[config.mk]
export PLATFORM = asap7
export DESIGN_NAME = bimodal_gshare_predictor_flat
export DESIGN_NICKNAME = d
export VERILOG_FILES = /design/src/rtl/bp_pkg.sv /design/src/rtl/bimodal_gshare_predictor_if.sv /design/src/rtl/bp_sat_counter_table.sv /design/src/rtl/bimodal_gshare_predictor.sv /design/src/flat_wrapper.sv
export SDC_FILE = /design/constraint.sdc
export NUM_CORES = 1
export LEC_CHECK = 0
export BUFFER_PORTS_ARGS = -buffer_cell BUFx2_ASAP7_75t_R
export CAP_MARGIN = 5
export CORE_MARGIN = 1
export CORE_UTILIZATION = 45
export CORNER = BC
export CTS_BUF_LIST = BUFx16f_ASAP7_75t_R
export CTS_CLUSTER_SIZE = 24
export DETAILED_ROUTE_END_ITERATION = 10
export PLACE_DENSITY = 0.66
export SLEW_MARGIN = 40
export SYNTH_ARGS = -nofsm -noshare
export SYNTH_HDL_FRONTEND = slang
export SYNTH_SLANG_ARGS = --single-unit
export TNS_END_PERCENT = 1
[constraint.sdc]
# times in ps, capacitances in fF
create_clock -name clk -period 480 [get_ports clk]
set_input_delay 72 -clock clk [delete_from_list [all_inputs] [get_ports clk]]
set_output_delay 72 -clock clk [all_outputs]
set_load 0.5 [all_outputs]
[src/rtl/bp_pkg.sv]
// Shared branch-predictor definitions: FSM states, default widths and the
// saturating counter step used by every counter-table based predictor.
package bp_pkg;

    localparam int BP_PC_W      = 32;
    localparam int BP_IDX_W     = 6;
    localparam int BP_CTR_W     = 2;
    localparam int BP_HIST_W    = 4;
    localparam int BP_CTR_MAX_W = 8;

    typedef enum logic [0:0] {
        BP_INIT = 1'b0,
        BP_RUN  = 1'b1
    } bp_state_e;

    // Saturation is tested before stepping so the counter can never wrap.
    function automatic logic [BP_CTR_MAX_W-1:0] bp_sat_step(
        input logic [BP_CTR_MAX_W-1:0] ctr,
        input logic [BP_CTR_MAX_W-1:0] ctr_max,
        input logic                    up
    );
        logic [BP_CTR_MAX_W-1:0] res;
        if (up) begin
            if (ctr >= ctr_max) res = ctr_max;
            else                res = ctr + 8'd1;
        end else begin
            if (ctr == 8'd0)    res = 8'd0;
            else                res = ctr - 8'd1;
        end
        return res;
    endfunction

endpackage

[src/rtl/bimodal_gshare_predictor_if.sv]
// Fetch-side request/prediction and resolve-side update bundle of the predictor.
interface bimodal_gshare_predictor_if
    import bp_pkg::*;
#(
    parameter int PC_W  = BP_PC_W,
    parameter int IDX_W = BP_IDX_W
);
    logic             ready;
    logic             req_valid;
    logic [PC_W-1:0]  req_pc;
    logic             pred_valid;
    logic             pred_taken;
    logic [IDX_W-1:0] pred_idx;
    logic             upd_valid;
    logic [IDX_W-1:0] upd_idx;
    logic             upd_taken;

    modport master (
        input  ready, pred_valid, pred_taken, pred_idx,
        output req_valid, req_pc, upd_valid, upd_idx, upd_taken
    );

    modport slave (
        output ready, pred_valid, pred_taken, pred_idx,
        input  req_valid, req_pc, upd_valid, upd_idx, upd_taken
    );
endinterface

[src/rtl/bp_sat_counter_table.sv]
// Pattern history table: 2^IDX_W saturating counters, one combinational read
// port and one write port shared by initialisation fill and outcome updates.
module bp_sat_counter_table
    import bp_pkg::*;
#(
    parameter int IDX_W    = BP_IDX_W,
    parameter int CTR_W    = BP_CTR_W,
    parameter int INIT_CTR = (2 ** CTR_W) - 1
) (
    input  logic             clk,
    input  logic             i_we,
    input  logic             i_init,
    input  logic [IDX_W-1:0] i_waddr,
    input  logic             i_up,
    input  logic [IDX_W-1:0] i_raddr,
    output logic [CTR_W-1:0] o_rdata
);
    localparam int               DEPTH    = 2 ** IDX_W;
    localparam logic [CTR_W-1:0] CTR_MAX  = {CTR_W{1'b1}};
    localparam logic [CTR_W-1:0] CTR_INIT = CTR_W'(INIT_CTR);

    logic [CTR_W-1:0]        r_pht [DEPTH];
    logic [CTR_W-1:0]        w_cur;
    logic [BP_CTR_MAX_W-1:0] w_step_full;
    logic [CTR_W-1:0]        w_wdata;

    assign w_cur       = r_pht[i_waddr];
    assign w_step_full = bp_sat_step(BP_CTR_MAX_W'(w_cur), BP_CTR_MAX_W'(CTR_MAX), i_up);
    assign w_wdata     = i_init ? CTR_INIT : CTR_W'(w_step_full);
    assign o_rdata     = r_pht[i_raddr];

    // Single write port: init fill and resolve updates never coincide.
    always_ff @(posedge clk) begin
        if (i_we) begin
            r_pht[i_waddr] <= w_wdata;
        end
    end

endmodule

[src/rtl/bimodal_gshare_predictor.sv]
// Bimodal / gshare direction predictor: init FSM, global history, index hash
// and registered prediction outputs around a saturating counter table.
module bimodal_gshare_predictor
    import bp_pkg::*;
#(
    parameter int PC_W     = BP_PC_W,
    parameter int IDX_W    = BP_IDX_W,
    parameter int CTR_W    = BP_CTR_W,
    parameter int HIST_W   = BP_HIST_W,
    parameter int INIT_CTR = (2 ** CTR_W) - 1
) (
    input  logic                       clk,
    input  logic                       rst,
    bimodal_gshare_predictor_if.slave  bus
);
    bp_state_e        r_state;
    bp_state_e        w_state_next;
    logic [IDX_W-1:0] r_init_ptr;
    logic             r_ready;
    logic             r_pred_valid;
    logic             r_pred_taken;
    logic [IDX_W-1:0] r_pred_idx;

    logic             w_init_we;
    logic             w_init_done;
    logic             w_req_fire;
    logic             w_upd_fire;
    logic [IDX_W-1:0] w_pc_idx;
    logic [IDX_W-1:0] w_hist_ext;
    logic [IDX_W-1:0] w_idx;
    logic [IDX_W-1:0] w_waddr;
    logic [CTR_W-1:0] w_rdata;
    logic             w_unused_pc_bits;

    assign w_pc_idx         = bus.req_pc[IDX_W+1:2];
    assign w_unused_pc_bits = ^{bus.req_pc[PC_W-1:IDX_W+2], bus.req_pc[1:0]};

    generate
        if (HIST_W > 0) begin : g_ghr
            logic [HIST_W-1:0] r_ghr;
            logic [HIST_W:0]   w_shift;

            assign w_shift    = {r_ghr, bus.upd_taken};
            assign w_hist_ext = IDX_W'(r_ghr);

            // History is non-speculative: it only shifts on a resolved branch.
            always_ff @(posedge clk) begin
                if (rst) begin
                    r_ghr <= {HIST_W{1'b0}};
                end else if (w_upd_fire) begin
                    r_ghr <= HIST_W'(w_shift);
                end
            end
        end else begin : g_nohist
            assign w_hist_ext = {IDX_W{1'b0}};
        end
    endgenerate

    assign w_idx = w_pc_idx ^ w_hist_ext;

    // FSM state register.
    always_ff @(posedge clk) begin
        if (rst) r_state <= BP_INIT;
        else     r_state <= w_state_next;
    end

    // FSM next state: leave INIT after the last entry has been written.
    always_comb begin
        w_state_next = r_state;
        case (r_state)
            BP_INIT: begin
                if (r_init_ptr == {IDX_W{1'b1}}) w_state_next = BP_RUN;
                else                             w_state_next = BP_INIT;
            end
            BP_RUN:  w_state_next = BP_RUN;
            default: w_state_next = BP_INIT;
        endcase
    end

    // FSM outputs: requests and updates are only honoured in RUN.
    always_comb begin
        w_init_we   = 1'b0;
        w_init_done = 1'b0;
        w_req_fire  = 1'b0;
        w_upd_fire  = 1'b0;
        case (r_state)
            BP_INIT: begin
                w_init_we   = 1'b1;
                w_init_done = (r_init_ptr == {IDX_W{1'b1}});
            end
            BP_RUN: begin
                w_req_fire = bus.req_valid;
                w_upd_fire = bus.upd_valid;
            end
            default: begin
                w_init_we = 1'b0;
            end
        endcase
    end

    assign w_waddr = w_init_we ? r_init_ptr : bus.upd_idx;

    bp_sat_counter_table #(
        .IDX_W    (IDX_W),
        .CTR_W    (CTR_W),
        .INIT_CTR (INIT_CTR)
    ) u_pht (
        .clk     (clk),
        .i_we    (w_init_we | w_upd_fire),
        .i_init  (w_init_we),
        .i_waddr (w_waddr),
        .i_up    (bus.upd_taken),
        .i_raddr (w_idx),
        .o_rdata (w_rdata)
    );

    // Init pointer, ready flag and prediction registers; the read sees the
    // pre-update counter, so a same-cycle update never bypasses into it.
    always_ff @(posedge clk) begin
        if (rst) begin
            r_init_ptr   <= {IDX_W{1'b0}};
            r_ready      <= 1'b0;
            r_pred_valid <= 1'b0;
            r_pred_taken <= 1'b0;
            r_pred_idx   <= {IDX_W{1'b0}};
        end else begin
            if (w_init_we)   r_init_ptr <= r_init_ptr + {{(IDX_W-1){1'b0}}, 1'b1};
            if (w_init_done) r_ready    <= 1'b1;
            r_pred_valid <= w_req_fire;
            if (w_req_fire) begin
                r_pred_taken <= w_rdata[CTR_W-1];
                r_pred_idx   <= w_idx;
            end
        end
    end

    assign bus.ready      = r_ready;
    assign bus.pred_valid = r_pred_valid;
    assign bus.pred_taken = r_pred_taken;
    assign bus.pred_idx   = r_pred_idx;

endmodule

[src/flat_wrapper.sv]
// flat-port wrapper written by rule: the top's interface ports become plain ports
module bimodal_gshare_predictor_flat import bp_pkg::*;
#(
    parameter int PC_W     = BP_PC_W,
    parameter int IDX_W    = BP_IDX_W,
    parameter int CTR_W    = BP_CTR_W,
    parameter int HIST_W   = BP_HIST_W,
    parameter int INIT_CTR = (2 ** CTR_W) - 1
)
  (clk, rst, bus_ready, bus_pred_valid, bus_pred_taken, bus_pred_idx, bus_req_valid, bus_req_pc, bus_upd_valid, bus_upd_idx, bus_upd_taken);
  bimodal_gshare_predictor_if #(.PC_W(PC_W), .IDX_W(IDX_W)) bus_i ();
  input  logic clk;
  input  logic rst;
  output wire logic [$bits(bus_i.ready)-1:0] bus_ready;
  output wire logic [$bits(bus_i.pred_valid)-1:0] bus_pred_valid;
  output wire logic [$bits(bus_i.pred_taken)-1:0] bus_pred_taken;
  output wire logic [$bits(bus_i.pred_idx)-1:0] bus_pred_idx;
  input wire logic [$bits(bus_i.req_valid)-1:0] bus_req_valid;
  input wire logic [$bits(bus_i.req_pc)-1:0] bus_req_pc;
  input wire logic [$bits(bus_i.upd_valid)-1:0] bus_upd_valid;
  input wire logic [$bits(bus_i.upd_idx)-1:0] bus_upd_idx;
  input wire logic [$bits(bus_i.upd_taken)-1:0] bus_upd_taken;
  assign bus_ready = bus_i.ready;
  assign bus_pred_valid = bus_i.pred_valid;
  assign bus_pred_taken = bus_i.pred_taken;
  assign bus_pred_idx = bus_i.pred_idx;
  assign bus_i.req_valid = bus_req_valid;
  assign bus_i.req_pc = bus_req_pc;
  assign bus_i.upd_valid = bus_upd_valid;
  assign bus_i.upd_idx = bus_upd_idx;
  assign bus_i.upd_taken = bus_upd_taken;
  bimodal_gshare_predictor #(.PC_W(PC_W), .IDX_W(IDX_W), .CTR_W(CTR_W), .HIST_W(HIST_W), .INIT_CTR(INIT_CTR)) u_core (.clk(clk), .rst(rst), .bus(bus_i));
endmodule
**Word level (Yosys, flattened, before mapping)**

Memories as Yosys holds them, arrays and structs flattened. A register that Yosys moved wholly into a read port is not among the register bits.
Index checks and enable logic that the tools add are counted.

- Register bits after elaboration: 19
- Bits in writable memories: 128
- Input port bits: 43
- Output and inout port bits: 9
- Word-level logic and storage cells: 29
- Memories kept: 1

Memory list:

| memory | depth | bits a word | rd ports | clocked after Yosys merged registers in | write ports | line | RTL |
|---|---|---|---|---|---|---|---|
| u_core.u_pht.r_pht | 64 | 2 | 2 | 1 | 1 | bp_sat_counter_table.sv:22 | `logic [CTR_W-1:0] r_pht [DEPTH];` |

- Add/subtract/negate cells: 3
- $lt $le $gt $ge: 1
- Eq/ne operators: 1
- Muxes and demuxes: 13
- Bitwise logic cells: 3
- Reduce and logical (&&, ||, !) cells: 1

Operators by type and width:

| kind | count |
|---|---|
| $mux 2 | 4 |
| $mux 1 | 7 |
| $add 6x1->6 const B | 1 |
| $eq 6x6->1 const B | 1 |
| $mux 6 | 1 |
| $xor 6x4->6 | 1 |
| $add 2x1->2 const B | 1 |
| $ge 2x2->1 const B | 1 |
| $logic_not 2->1 | 1 |
| $pmux 1 s2 | 1 |
| $sub 2x1->2 const B | 1 |
| $not 1->1 | 1 |
| $or 1x1->1 | 1 |

**Logic depth before layout (Yosys ltp)**

Gate-level depths: netlist (run 1).
An unclocked memory read counts as a cell.

- Depth after elaboration: 6
- Gate-level depth with buffers: 14
- Mapped depth without buffers: 9

**Modules after synthesis**

A second synthesis (run 1) with hierarchy kept.

- Cells, all modules: 1,630
- Area, all modules: 194.672 um2

Modules (own cells, without submodules):

| module | times used | cells each | area each (um2) | sequential area each (um2) |
|---|---|---|---|---|
| bp_sat_counter_table | 1 | 1,520 | 180.136 | 37.325 |
| bimodal_gshare_predictor | 1 | 110 | 14.536 | 5.832 |

**Worst setup path before layout (run 1)**

No wires, ideal clock.

- Kind: input to register
- From: input port bus_upd_idx[2]
- To: memory u_core.u_pht.r_pht[51][0] in the netlist's numbering
- Library setup time: 14.1 ps
- Arrival time: 320.6 ps
- Required time: 465.9 ps
- Slack: 145.3 ps
- Stages: 13
- Buffers on the path: 4
- Cells stage by stage: BUFx3 AND2x2 AO32x1 BUFx3 AND2x2 OR4x1 OR3x1 AO221x1 OR4x1 AO31x2 BUFx12f BUFx12f AOI22x1

- Word-level cells in the longest chain between the ends: 6
- Elaborated cells between the ends (all ways): 10
- Classes of those cells: add/sub: 2; order compare: 1; mux: 5; reduce/logical: 1; memory: 1

RTL lines:

| item | line | RTL |
|---|---|---|
| from (decl) | flat_wrapper.sv:21 | `input wire logic [$bits(bus_i.upd_idx)-1:0] bus_upd_idx;` |
| $mux 6 (*) | bimodal_gshare_predictor.sv:101 | `assign w_waddr = w_init_we ? r_init_ptr : bus.upd_idx;` |
| $mem_v2 64x2 | -- |  |
| $sub 2x1->2 (tied with other cells) | bp_pkg.sv:28 | `else res = ctr - 8'd1;` |
| $mux 2, on equally long branches | bp_pkg.sv:27, bp_pkg.sv:24 |  |
| $mux 2 | bp_pkg.sv:23 | `if (up) begin` |
| $mux 2 | bp_sat_counter_table.sv:29 | `assign w_wdata = i_init ? CTR_INIT : CTR_W'(w_step_full);` |
| to (decl) | bp_sat_counter_table.sv:22 |  |

Mark *: on every way between the ends. The rest lies on a longest branch, timed or not.

**Final worst setup path (run 1)**

- From: register u_core.r_state
- To: memory u_core.u_pht.r_pht[11][0] in the netlist's numbering

- Word-level cells in the longest chain between the ends: 6
- Elaborated cells between the ends (all ways): 15
- Classes of those cells: add/sub: 2; order compare: 1; mux: 9; bitwise: 1; reduce/logical: 1; memory: 1

RTL lines:

| item | line | RTL |
|---|---|---|
| from (decl) | bimodal_gshare_predictor.sv:16 | `bp_state_e r_state;` |
| from (signal assigned) | bimodal_gshare_predictor.sv:64 | `else r_state <= w_state_next;` |
| $mux 6 | bimodal_gshare_predictor.sv:101 |  |
| $mem_v2 64x2 | -- |  |
| $sub 2x1->2 (tied with other cells) | bp_pkg.sv:28 |  |
| $mux 2, on equally long branches | bp_pkg.sv:27, bp_pkg.sv:24 |  |
| $mux 2 | bp_pkg.sv:23 |  |
| $mux 2 | bp_sat_counter_table.sv:29 |  |

Parallel ways exist; a longest one is shown, timed or not.

==> run metrics, run 1 <==
result of the run completed; effective utilization at floorplan 0.458; post-synthesis simple-gate area fraction 0.216; worst hold path stage count 1; TritonCTS clock tree done; Max rail drop VDD 4.26 mV; number of diodes added for antenna fixing 0; Critical Setup Path Class reg -> reg; maximum number of pins on one net before global-route repair 57; worst path arrival time 464 ps; global-route wire length before repair 4740 um; pwr dens 9850 mW/mm^2; most frequent standard cell in the layout excluding fill and tap cells DFFHQNx1_ASAP7_75t_R; htree depth 4; average wire length per cell after detail routing 2.82 um; setup clock skew after layout 7.34 ps; TritonRoute pass-1 iters 4; DR vias/cell 8.55; number of global-route vias before repair 8,438; ports placed on the boundary 52; area of the core 283 um^2; number of DRC markers in iteration 0 238; Total Wirelength 3140 um; vias after detailed routing 9,525; total gr overflow 0; Max Cap Viol 0; cells taking the most area after synthesis DFFHQNx1_ASAP7_75t_R, AO21x1_ASAP7_75t_R, AOI22x1_ASAP7_75t_R, AND3x1_ASAP7_75t_R, NAND2x1_ASAP7_75t_R; deepest clock path buffer count 2; post-synthesis share of cell area spent on xor and xnor gates 0.00990; endpoint required time on the critical path 514 ps; share of flip-flops with an asynchronous set or reset after synthesis 0; Clock Root Buffer BUFx16f_ASAP7_75t_R; endpoint class of the critical path register; total area of multi-input combinational cells 74.9 um^2; summed negative setup slack over all endpoints 0 ps; Slowest cell on crit path AO32x1_ASAP7_75t_R; number of buffers inserted to repair setup after CTS 0; count of instances resized after the clock tree is built 0; flops & latches, synth 148; share of the clock period used by the worst path after layout 0.895; cell type with the largest total area after synthesis DFFHQNx1_ASAP7_75t_R; insertion delay to the later sink of the worst-skew pair 50 ps; terminating pin of the worst hold path u_core.u_pht.r_pht[52][0]$_DFFE_PP_; number of nets at the end of the flow 1,020; area added between synthesis and finish 5.50%; complex-gate fraction of the synthesized area 0.351; static leakage 93.2 nW; clock-pin transition on the worst setup and hold timing paths 11 ps; delay of the slowest critical-path stage 48 ps; sequential element share of the synthesized area 0.333; Final Critical Period 430 ps; final hold violation count 0; total count of max-transition violations in the final report 0; antenna violation net count after detailed routing 0; half-perimeter wire length after placement 2080 um; count of yosys warnings during synthesis 1; crit-path cells BUFx3 > AND2x2 > AO32x1 > NAND3x2 > OAI22x1 > OR4x1 > AO221x1 > OR4x1 > AO31x2 > BUFx3 > AOI22x1; clock buffers created by TritonCTS 17; Hold Path Class reg -> reg; Max-Slew Margin vs Limit 0.533; final estimated routing congestion in global placement 0.609; number of core rows 62; cells on worst reg2reg path 11; global routing usage summed across all routing layers 0.105; Synth top area share 0.333; Die Y 19.0 um; DRC violation count after routing 0; Sequential cell area 43.2 um^2; fraction of layout instances using a drive strength above 1 0.227; reg2reg end u_core.u_pht.r_pht[11][0]$_DFFE_PP_; RSZ-0062 raised after global routing false; die area 360 um^2; routed wl M4 308 um; unique cell type count in the Yosys netlist 43; combinational family with the most area after synthesis compound AO/OA/AOI/OAI gates; most instantiated flip-flop cell in the synthesis netlist DFFHQNx1_ASAP7_75t_R; Post-CTS Hold Buffers 0; number of filler cells placed in the layout 1,401; startpoint kind of the worst setup timing path register; Worst Hold Margin 35.3 ps; number of standard cells after synthesis 1,005; Setup-failing EPs final 0; count of buffers inserted at the top-level ports 25; M2 Routed Length 1240 um; critical path fanouts, max 25; post-synth net total 1,048; routed wire length on M3 1550 um; beginning of the worst register-to-register path u_core.r_state$_SDFF_PP0_; Die Wd 19.0 um; Mapped Area 130 um^2; origin of the worst min-delay path u_core.u_pht.r_pht[52][0]$_DFFE_PP_; peak clock frequency supported by timing 2330 MHz; leading cell types in the layout, fill and taps excluded DFFHQNx1_ASAP7_75t_R, AO21x1_ASAP7_75t_R, AND3x1_ASAP7_75t_R; flop-to-flop setup slack 50 ps; post-synthesis share of cell area spent on full adders, half adders and majority gates 0; slew at the pin with the worst max-slew slack 150 ps; per-instance average area after synthesis 0.129 um^2; sink count of the clock tree 148
## stage by stage
| step | setup slack (ps) | cell area, um^2 | instances | utilization | power (mW) |
|---|---|---|---|---|---|
| after floorplan | 145 | 130 | 1005 | - | 0.710 |
| after global placement | 67.4 | 128 | 1082 | 0.453 | 0.708 |
| after detailed placement | 66.1 | 128 | 1082 | 0.453 | 0.709 |
| after CTS | 62.2 | 137 | 1114 | 0.483 | 1.35 |
| after global routing | 44.6 | 137 | 1114 | 0.483 | 1.37 |
| final | 50.3 | 137 | 1114 | 0.483 | 1.35 |
## state kept, by name, indices dropped and copies added (netlist names)
signal	cells
u_core.bus.pred_idx	6
u_core.bus.pred_taken	1
u_core.bus.pred_valid	1
u_core.bus.ready	1
u_core.g_ghr.r_ghr	4
u_core.r_init_ptr	6
u_core.r_state	1
u_core.u_pht.r_pht	128
## worst max path at each step
| stage | startpoint | to | slack (ps) | cells past startpoint |
|---|---|---|---|---|
| 2_1_floorplan | bus_upd_idx[2] | u_core.u_pht.r_pht[51][0]$_DFFE_PP_ | 145 | 13 |
| 5_1_grt | u_core.r_state$_SDFF_PP0_ | u_core.u_pht.r_pht[11][0]$_DFFE_PP_ | 45 | 11 |
| 3_5_place_dp | u_core.r_state$_SDFF_PP0_ | u_core.u_pht.r_pht[9][0]$_DFFE_PP_ | 66 | 11 |
| 3_3_place_gp | bus_upd_idx[0] | u_core.u_pht.r_pht[9][0]$_DFFE_PP_ | 67 | 11 |
| 6_report | u_core.r_state$_SDFF_PP0_ | u_core.u_pht.r_pht[11][0]$_DFFE_PP_ | 50 | 11 |
| 4_1_cts | u_core.r_state$_SDFF_PP0_ | u_core.u_pht.r_pht[1][0]$_DFFE_PP_ | 62 | 11 |
## synth_stat cells (6+ instances only)
library cell,instances
AND2x2_ASAP7_75t_R,35
AND3x1_ASAP7_75t_R,104
AND4x1_ASAP7_75t_R,7
AO21x1_ASAP7_75t_R,113
AO32x1_ASAP7_75t_R,10
AOI21x1_ASAP7_75t_R,19
AOI22x1_ASAP7_75t_R,65
BUFx12f_ASAP7_75t_R,7
BUFx2_ASAP7_75t_R,64
BUFx3_ASAP7_75t_R,8
BUFx4f_ASAP7_75t_R,6
BUFx6f_ASAP7_75t_R,6
DFFHQNx1_ASAP7_75t_R,148
INVx1_ASAP7_75t_R,61
NAND2x1_ASAP7_75t_R,93
NOR2x1_ASAP7_75t_R,19
OA211x2_ASAP7_75t_R,32
OA21x2_ASAP7_75t_R,26
OA33x2_ASAP7_75t_R,8
OAI21x1_ASAP7_75t_R,68
OAI22x1_ASAP7_75t_R,12
OR2x2_ASAP7_75t_R,18
OR3x1_ASAP7_75t_R,14
OR4x1_ASAP7_75t_R,13
## power breakdown
part / internal (mW) / leakage, nW / switching, mW
combinational: 0.0763 / 66.2 / 0.116
clock: 0.398 / 7.51 / 0.252
sequential: 0.489 / 19.5 / 0.0151
total: 0.963 / 93.2 / 0.383
## worst max-delay path, delay by kind of cell (launching register included)
| kind | cells | cell delay, ps |
|---|---|---|
| compound gates | 5 | 147 |
| simple gates | 4 | 132 |
| buf+inv | 2 | 72 |
| flops | 1 | 46 |
## logic make-up (layout without fill, tap and decap cells)
| family | after synthesis | count (layout) |
|---|---|---|
| XOR/XNOR | 8 | 8 |
| AND/OR/NAND/NOR | 311 | 311 |
| buffers and inverters | 154 | 139 |
| flip-flops | 148 | 148 |
| AO/OA/AOI/OAI | 384 | 384 |
## cell type report
type	instances	share of cell area
Sequential cell	148	0.316
Clock buffer	20	0.0469
Timing Repair Buffer	44	0.0276
Inverter	63	0.0207
Tap cell	124	0.0264
Multi-Input combinational cell	703	0.548
Clock inverter	12	0.0152
## layer usage
layer,part of all wire,global-route usage
M2,0.39,0.255
M3,0.49,0.210
M4,0.098,0.0234
M5,0.013,0.0192
M6,0,0
M7,0,0
Note: power is estimated with default switching activity, not from simulation.
==> inputs of run 2 (changes only) <==
- CORE_ASPECT_RATIO: unset -> 0.8
- TNS_END_PERCENT: 1 -> unset
==> run 2 against run 1 <==
Non-clock buffer count increased by 1. Register-to-register slack got worse by 6 ps. Setup slack got worse by 6.0 ps.
==> run metrics, run 2 (synthesized netlist as in run 1, its figures left out) <==
most frequent standard cell in the layout excluding fill and tap cells DFFHQNx1_ASAP7_75t_R; number of global-route vias before repair 8,277; TritonCTS clock tree done; Hold Path Class reg -> reg; terminating pin of the worst hold path u_core.u_pht.r_pht[60][0]$_DFFE_PP_; Post-CTS Hold Buffers 0; maximum number of pins on one net before global-route repair 42; number of nets at the end of the flow 1,021; worst path arrival time 469 ps; clock-pin transition on the worst setup and hold timing paths 10 ps; register with the most flip-flops u_core.u_pht.r_pht; number of buffers inserted to repair setup after CTS 0; Worst Setup Slack, final 44.3 ps; die area 360 um^2; effective utilization at floorplan 0.462; number of diodes added for antenna fixing 0; deepest clock path buffer count 2; Placement Setup Slack 63.4 ps; peak clock frequency supported by timing 2300 MHz; Final Critical Period 436 ps; static leakage 92.2 nW; power after layout 1.27 mW; crit-path cells INVx4 > AO32x1 > NAND3x2 > OAI22x1 > OR4x1 > AO221x1 > OR4x1 > AO31x2 > BUFx3 > AOI22x1; Clock Root Buffer BUFx16f_ASAP7_75t_R; most frequent cell on the critical path OR4x1_ASAP7_75t_R; TritonRoute pass-1 iters 6; antenna violation net count after detailed routing 0; total area of multi-input combinational cells 74.9 um^2; count of buffers inserted at the top-level ports 25; Crit path depth 10; endpoint class of the critical path register; routed wl M4 443 um; half-perimeter wire length after placement 2140 um; Max-Slew Margin vs Limit 0.525; Total Wirelength 3240 um; vias after detailed routing 9,670; DR vias/cell 8.78; htree depth 4; setup clock skew after layout 9.01 ps; switching share of power 0.276; critical path fanouts, max 27; final hold violation count 0; Buf+Inv Stages, Crit Path 2; result of the run completed; global-route wire length before repair 4830 um; origin of the worst min-delay path u_core.u_pht.r_pht[60][0]$_DFFE_PP_; Setup-failing EPs final 0; Worst path top cell family by delay compound AO/OA/AOI/OAI gates; reg2reg end u_core.u_pht.r_pht[34][0]$_DFFE_PP_; beginning of the worst register-to-register path u_core.r_state$_SDFF_PP0_; average wire length per cell after detail routing 2.94 um; Worst Hold Margin 34.8 ps; M2 Routed Length 1330 um; Slowest cell on crit path DFFHQNx1_ASAP7_75t_R; number of DRC markers in iteration 0 205; count of instances resized after the clock tree is built 0; routed wire length on M3 1430 um; Max Cap Viol 0; cells on worst reg2reg path 10; number of filler cells placed in the layout 1,401; final estimated routing congestion in global placement 0.595; Net Switching 0.350 mW; endpoint required time on the critical path 513 ps; leading cell types in the layout, fill and taps excluded DFFHQNx1_ASAP7_75t_R, AO21x1_ASAP7_75t_R, AND3x1_ASAP7_75t_R; number of core rows 55; ports placed on the boundary 52; Die Wd 21.0 um; area of the core 281 um^2; slew at the pin with the worst max-slew slack 152 ps; area added between synthesis and finish 3.78%; sink count of the clock tree 148; Sequential cell area 43.2 um^2; total gr overflow 0; DRC violation count after routing 0; combinational share of power 0.152; fraction of power consumed by the clock network 0.449; Critical Setup Path Class reg -> reg; Max rail drop VDD 4.09 mV; number of flip-flops in the largest register 128; clock buffers created by TritonCTS 17; total count of max-transition violations in the final report 0; delay of the slowest critical-path stage 67 ps; Die Y 17.2 um; summed negative setup slack over all endpoints 0 ps; insertion delay to the later sink of the worst-skew pair 52 ps; global routing usage summed across all routing layers 0.108; RSZ-0062 raised after global routing false; part of the power in registers 0.399; internal power of the cells 0.917 mW; startpoint kind of the worst setup timing path register; fraction of layout instances using a drive strength above 1 0.226; share of the clock period used by the worst path after layout 0.908; pwr dens 9420 mW/mm^2; worst hold path stage count 1; flop-to-flop setup slack 44 ps
-- run 2: cell count changes in the layout (fill, tap and decap cells not counted) --
cell,before,now
CKINVDCx6p67_ASAP7_75t_R,2,0
BUFx3_ASAP7_75t_R,14,16
INVx3_ASAP7_75t_R,2,7
INVx5_ASAP7_75t_R,4,0
BUFx16f_ASAP7_75t_R,20,18
BUFx6f_ASAP7_75t_R,5,4
INVx2_ASAP7_75t_R,2,6
INVx8_ASAP7_75t_R,1,0
INVx1_ASAP7_75t_R,61,63
CKINVDCx5p33_ASAP7_75t_R,2,0
-- run 2: layer usage --
layer,vias to the layer above,global-route usage,share of wire
M2,5341,0.286,0.41
M6,0,0,0
M1,3579,-,-
M3,702,0.188,0.44
M7,-,0,0
M5,2,0.0132,0.010
M4,46,0.0433,0.14
-- run 2: through the flow --
step	instances	util	instance area [um^2]
2_1_floorplan	1005	-	130
4_1_cts	1101	0.479	135
3_3_place_gp	1069	0.456	128
6_report	1101	0.479	135
5_1_grt	1101	0.479	135
3_5_place_dp	1069	0.456	128
-- run 2: final cells by class --
cell class | count | area share
clock buffers | 18 | 0.0429
repair buffers | 45 | 0.0283
clock inverters | 14 | 0.00650
inverters | 63 | 0.0210
multi-input cells | 703 | 0.557
flip-flops and latches | 148 | 0.321
well taps | 110 | 0.0238
-- run 2: power by group through the flow --
stage	sequential (mW)	combinational (mW)	clock (mW)
final	0.505	0.192	0.569
after detailed placement	0.519	0.190	0
after CTS	0.505	0.190	0.572
after global placement	0.519	0.189	0
after global routing	0.505	0.199	0.587
after floorplan	0.514	0.196	0
-- run 2: worst max-delay path by stage --
stage                              start                                  end  slack (ps)
4_1_cts        u_core.r_state$_SDFF_PP0_  u_core.u_pht.r_pht[34][0]$_DFFE_PP_          60
2_1_floorplan             bus_upd_idx[2]  u_core.u_pht.r_pht[51][0]$_DFFE_PP_         145
3_5_place_dp   u_core.r_state$_SDFF_PP0_  u_core.u_pht.r_pht[34][0]$_DFFE_PP_          63
3_3_place_gp   u_core.r_state$_SDFF_PP0_  u_core.u_pht.r_pht[33][0]$_DFFE_PP_          62
5_1_grt        u_core.r_state$_SDFF_PP0_  u_core.u_pht.r_pht[34][0]$_DFFE_PP_          36
6_report       u_core.r_state$_SDFF_PP0_  u_core.u_pht.r_pht[34][0]$_DFFE_PP_          44
==> inputs of run 3 (changes only) <==
- PLACE_DENSITY: 0.66 -> 0.65
- SYNTH_HIERARCHICAL: unset -> 1
- SYNTH_MINIMUM_KEEP_SIZE: unset -> 0
==> run 3 against run 2 <==
Critical path depth up 1. Clock skew shrank 0.79 ps. Worst hold slack worse by 0.70 ps. Combinational power increased by 44%. Sequential cell count stayed put. Register-to-register slack got worse by 3 ps. Utilization shrank 1.0 points. Setup slack lost 2.8 ps. Sequential share of layout area shrank 9.2 points. Total power increased by 11%. Via count is 53% higher. Largest cell class unchanged. Largest power group unchanged.
==> run metrics, run 3 <==
Final Critical Period 438 ps; Post-CTS Hold Buffers 0; area added between synthesis and finish 2.01%; setup clock skew after layout 8.23 ps; Clock Root Buffer BUFx16f_ASAP7_75t_R; final standard cell area without fillers 189 um^2; DRC violation count after routing 0; Critical Setup Path Class reg -> reg; number of global-route vias before repair 12,600; deepest clock path buffer count 2; pwr dens 7450 mW/mm^2; worst setup path start u_core/r_state$_SDFF_PP0_; startpoint kind of the worst setup timing path register; number of nets at the end of the flow 1,493; clock-pin transition on the worst setup and hold timing paths 12 ps; count of yosys warnings during synthesis 34; sink count of the clock tree 148; number of diodes added for antenna fixing 0; Max rail drop VDD 3.68 mV; summed negative setup slack over all endpoints 0 ps; DR vias/cell 9.28; delay of the slowest critical-path stage 57 ps; worst path arrival time 485 ps; routed wire length on M3 2230 um; terminating pin of the worst hold path u_core/r_state$_SDFF_PP0_; Die Y 20.2 um; Max Cap Viol 0; half-perimeter wire length after placement 3000 um; slew at the pin with the worst max-slew slack 182 ps; Mapped Area 185 um^2; number of buffers inserted to repair setup after CTS 0; htree depth 4; count of instances resized after the clock tree is built 0; cells on worst reg2reg path 11; count of buffers inserted at the top-level ports 25; post-synth net total 1,578; Setup-failing EPs final 0; TritonCTS clock tree done; Max-Slew Margin vs Limit 0.432; vias after detailed routing 14,800; insertion delay to the later sink of the worst-skew pair 52 ps; leading cell types in the layout, fill and taps excluded AO21x1_ASAP7_75t_R, NAND2x1_ASAP7_75t_R, DFFHQNx1_ASAP7_75t_R; number of core rows 66; Slowest cell on crit path DFFHQNx3_ASAP7_75t_R; dpl cells 1,561; RSZ-0062 raised after global routing false; endpoint class of the critical path register; crit-path cells INVx3 > NAND2x1 > OAI21x1 > BUFx3 > OA211x2 > AO221x1 > OA31x2 > OR4x2 > BUFx6f > OR4x1 > OA211x2; number of filler cells placed in the layout 2,026; routed wl M4 550 um; power after layout 1.41 mW; maximum number of pins on one net before global-route repair 126; Worst Hold Margin 34.1 ps; static leakage 124 nW; instance area after placement 181 um^2; global routing usage summed across all routing layers 0.114; die area 498 um^2; number of flip-flops in the largest register 128; share of the clock period used by the worst path after layout 0.913; worst hold path stage count 2; post-route insts no fill 1,595; fraction of layout instances using a drive strength above 1 0.302; M2 Routed Length 1970 um; Hold Path Class in -> reg; effective utilization at floorplan 0.460; most frequent cell on the critical path OA211x2_ASAP7_75t_R; Total Wirelength 4820 um; clock buffers created by TritonCTS 17; Die Wd 24.7 um; number of DRC markers in iteration 0 531; global-route wire length before repair 7170 um; flop-to-flop setup slack 42 ps; critical path fanouts, max 86; final estimated routing congestion in global placement 0.609; area of the core 403 um^2; beginning of the worst register-to-register path u_core/r_state$_SDFF_PP0_; result of the run completed; antenna violation net count after detailed routing 0; final hold violation count 0; register with the most flip-flops u_core/u_pht/r_pht; peak clock frequency supported by timing 2280 MHz; average wire length per cell after detail routing 3.02 um; top routing layer in use M5; endpoint required time on the critical path 526 ps; TritonRoute pass-1 iters 4; total count of max-transition violations in the final report 0; reg2reg end u_core/u_pht/r_pht[43][0]$_DFFE_PP_; origin of the worst min-delay path rst; per-instance average area after synthesis 0.121 um^2; number of standard cells after synthesis 1,535; ports placed on the boundary 52; total gr overflow 0
[run 3: worst max-delay path by stage]
stage / endpoint / slack (ps)
2_1_floorplan: u_core/u_pht/r_pht[42][0]$_DFFE_PP_ / 120
3_3_place_gp: u_core/u_pht/r_pht[19][0]$_DFFE_PP_ / 49
3_5_place_dp: u_core/u_pht/r_pht[21][0]$_DFFE_PP_ / 46
4_1_cts: u_core/u_pht/r_pht[7][0]$_DFFE_PP_ / 53
5_1_grt: u_core/u_pht/r_pht[7][0]$_DFFE_PP_ / 35
6_report: u_core/u_pht/r_pht[43][0]$_DFFE_PP_ / 42
[run 3: report_power, final]
| part | switching, mW | total (mW) | internal, mW |
|---|---|---|---|
| logic | 0.187 | 0.277 | 0.0899 |
| registers | 0.00712 | 0.488 | 0.481 |
| clock network | 0.250 | 0.645 | 0.395 |
[run 3: metrics by stage]
stage                     worst slack [ps]   util
after detailed placement              46.3  0.448
after CTS                             53.2  0.467
after global routing                  35.1  0.469
final                                 41.5  0.469
after floorplan                        120      -
after global placement                48.9  0.448
[run 3: cell type report]
class	instances	area, um^2	area share
Clock buffer	20	6.42	0.0339
Clock inverter	12	1.28	0.00678
Inverter	114	5.02	0.0265
Multi-Input combinational cell	1092	122	0.643
Sequential cell	148	43.2	0.228
Tap cell	132	3.85	0.0204
Timing Repair Buffer	77	7.71	0.0408
[run 3: worst max-delay path: cells and delay by family (launching register included)]
family	cells	cell delay, ps
flip-flops	1	57
buffers and inverters	3	80
AND/OR/NAND/NOR	3	94
AO/OA/AOI/OAI	5	138
[run 3: routing by layer]
layer	global-route usage	vias to the layer above
M1	-	5391
M2	0.294	8299
M3	0.216	1051
M4	0.0256	68
M5	0.0195	0
M6	0	0
M7	0	-
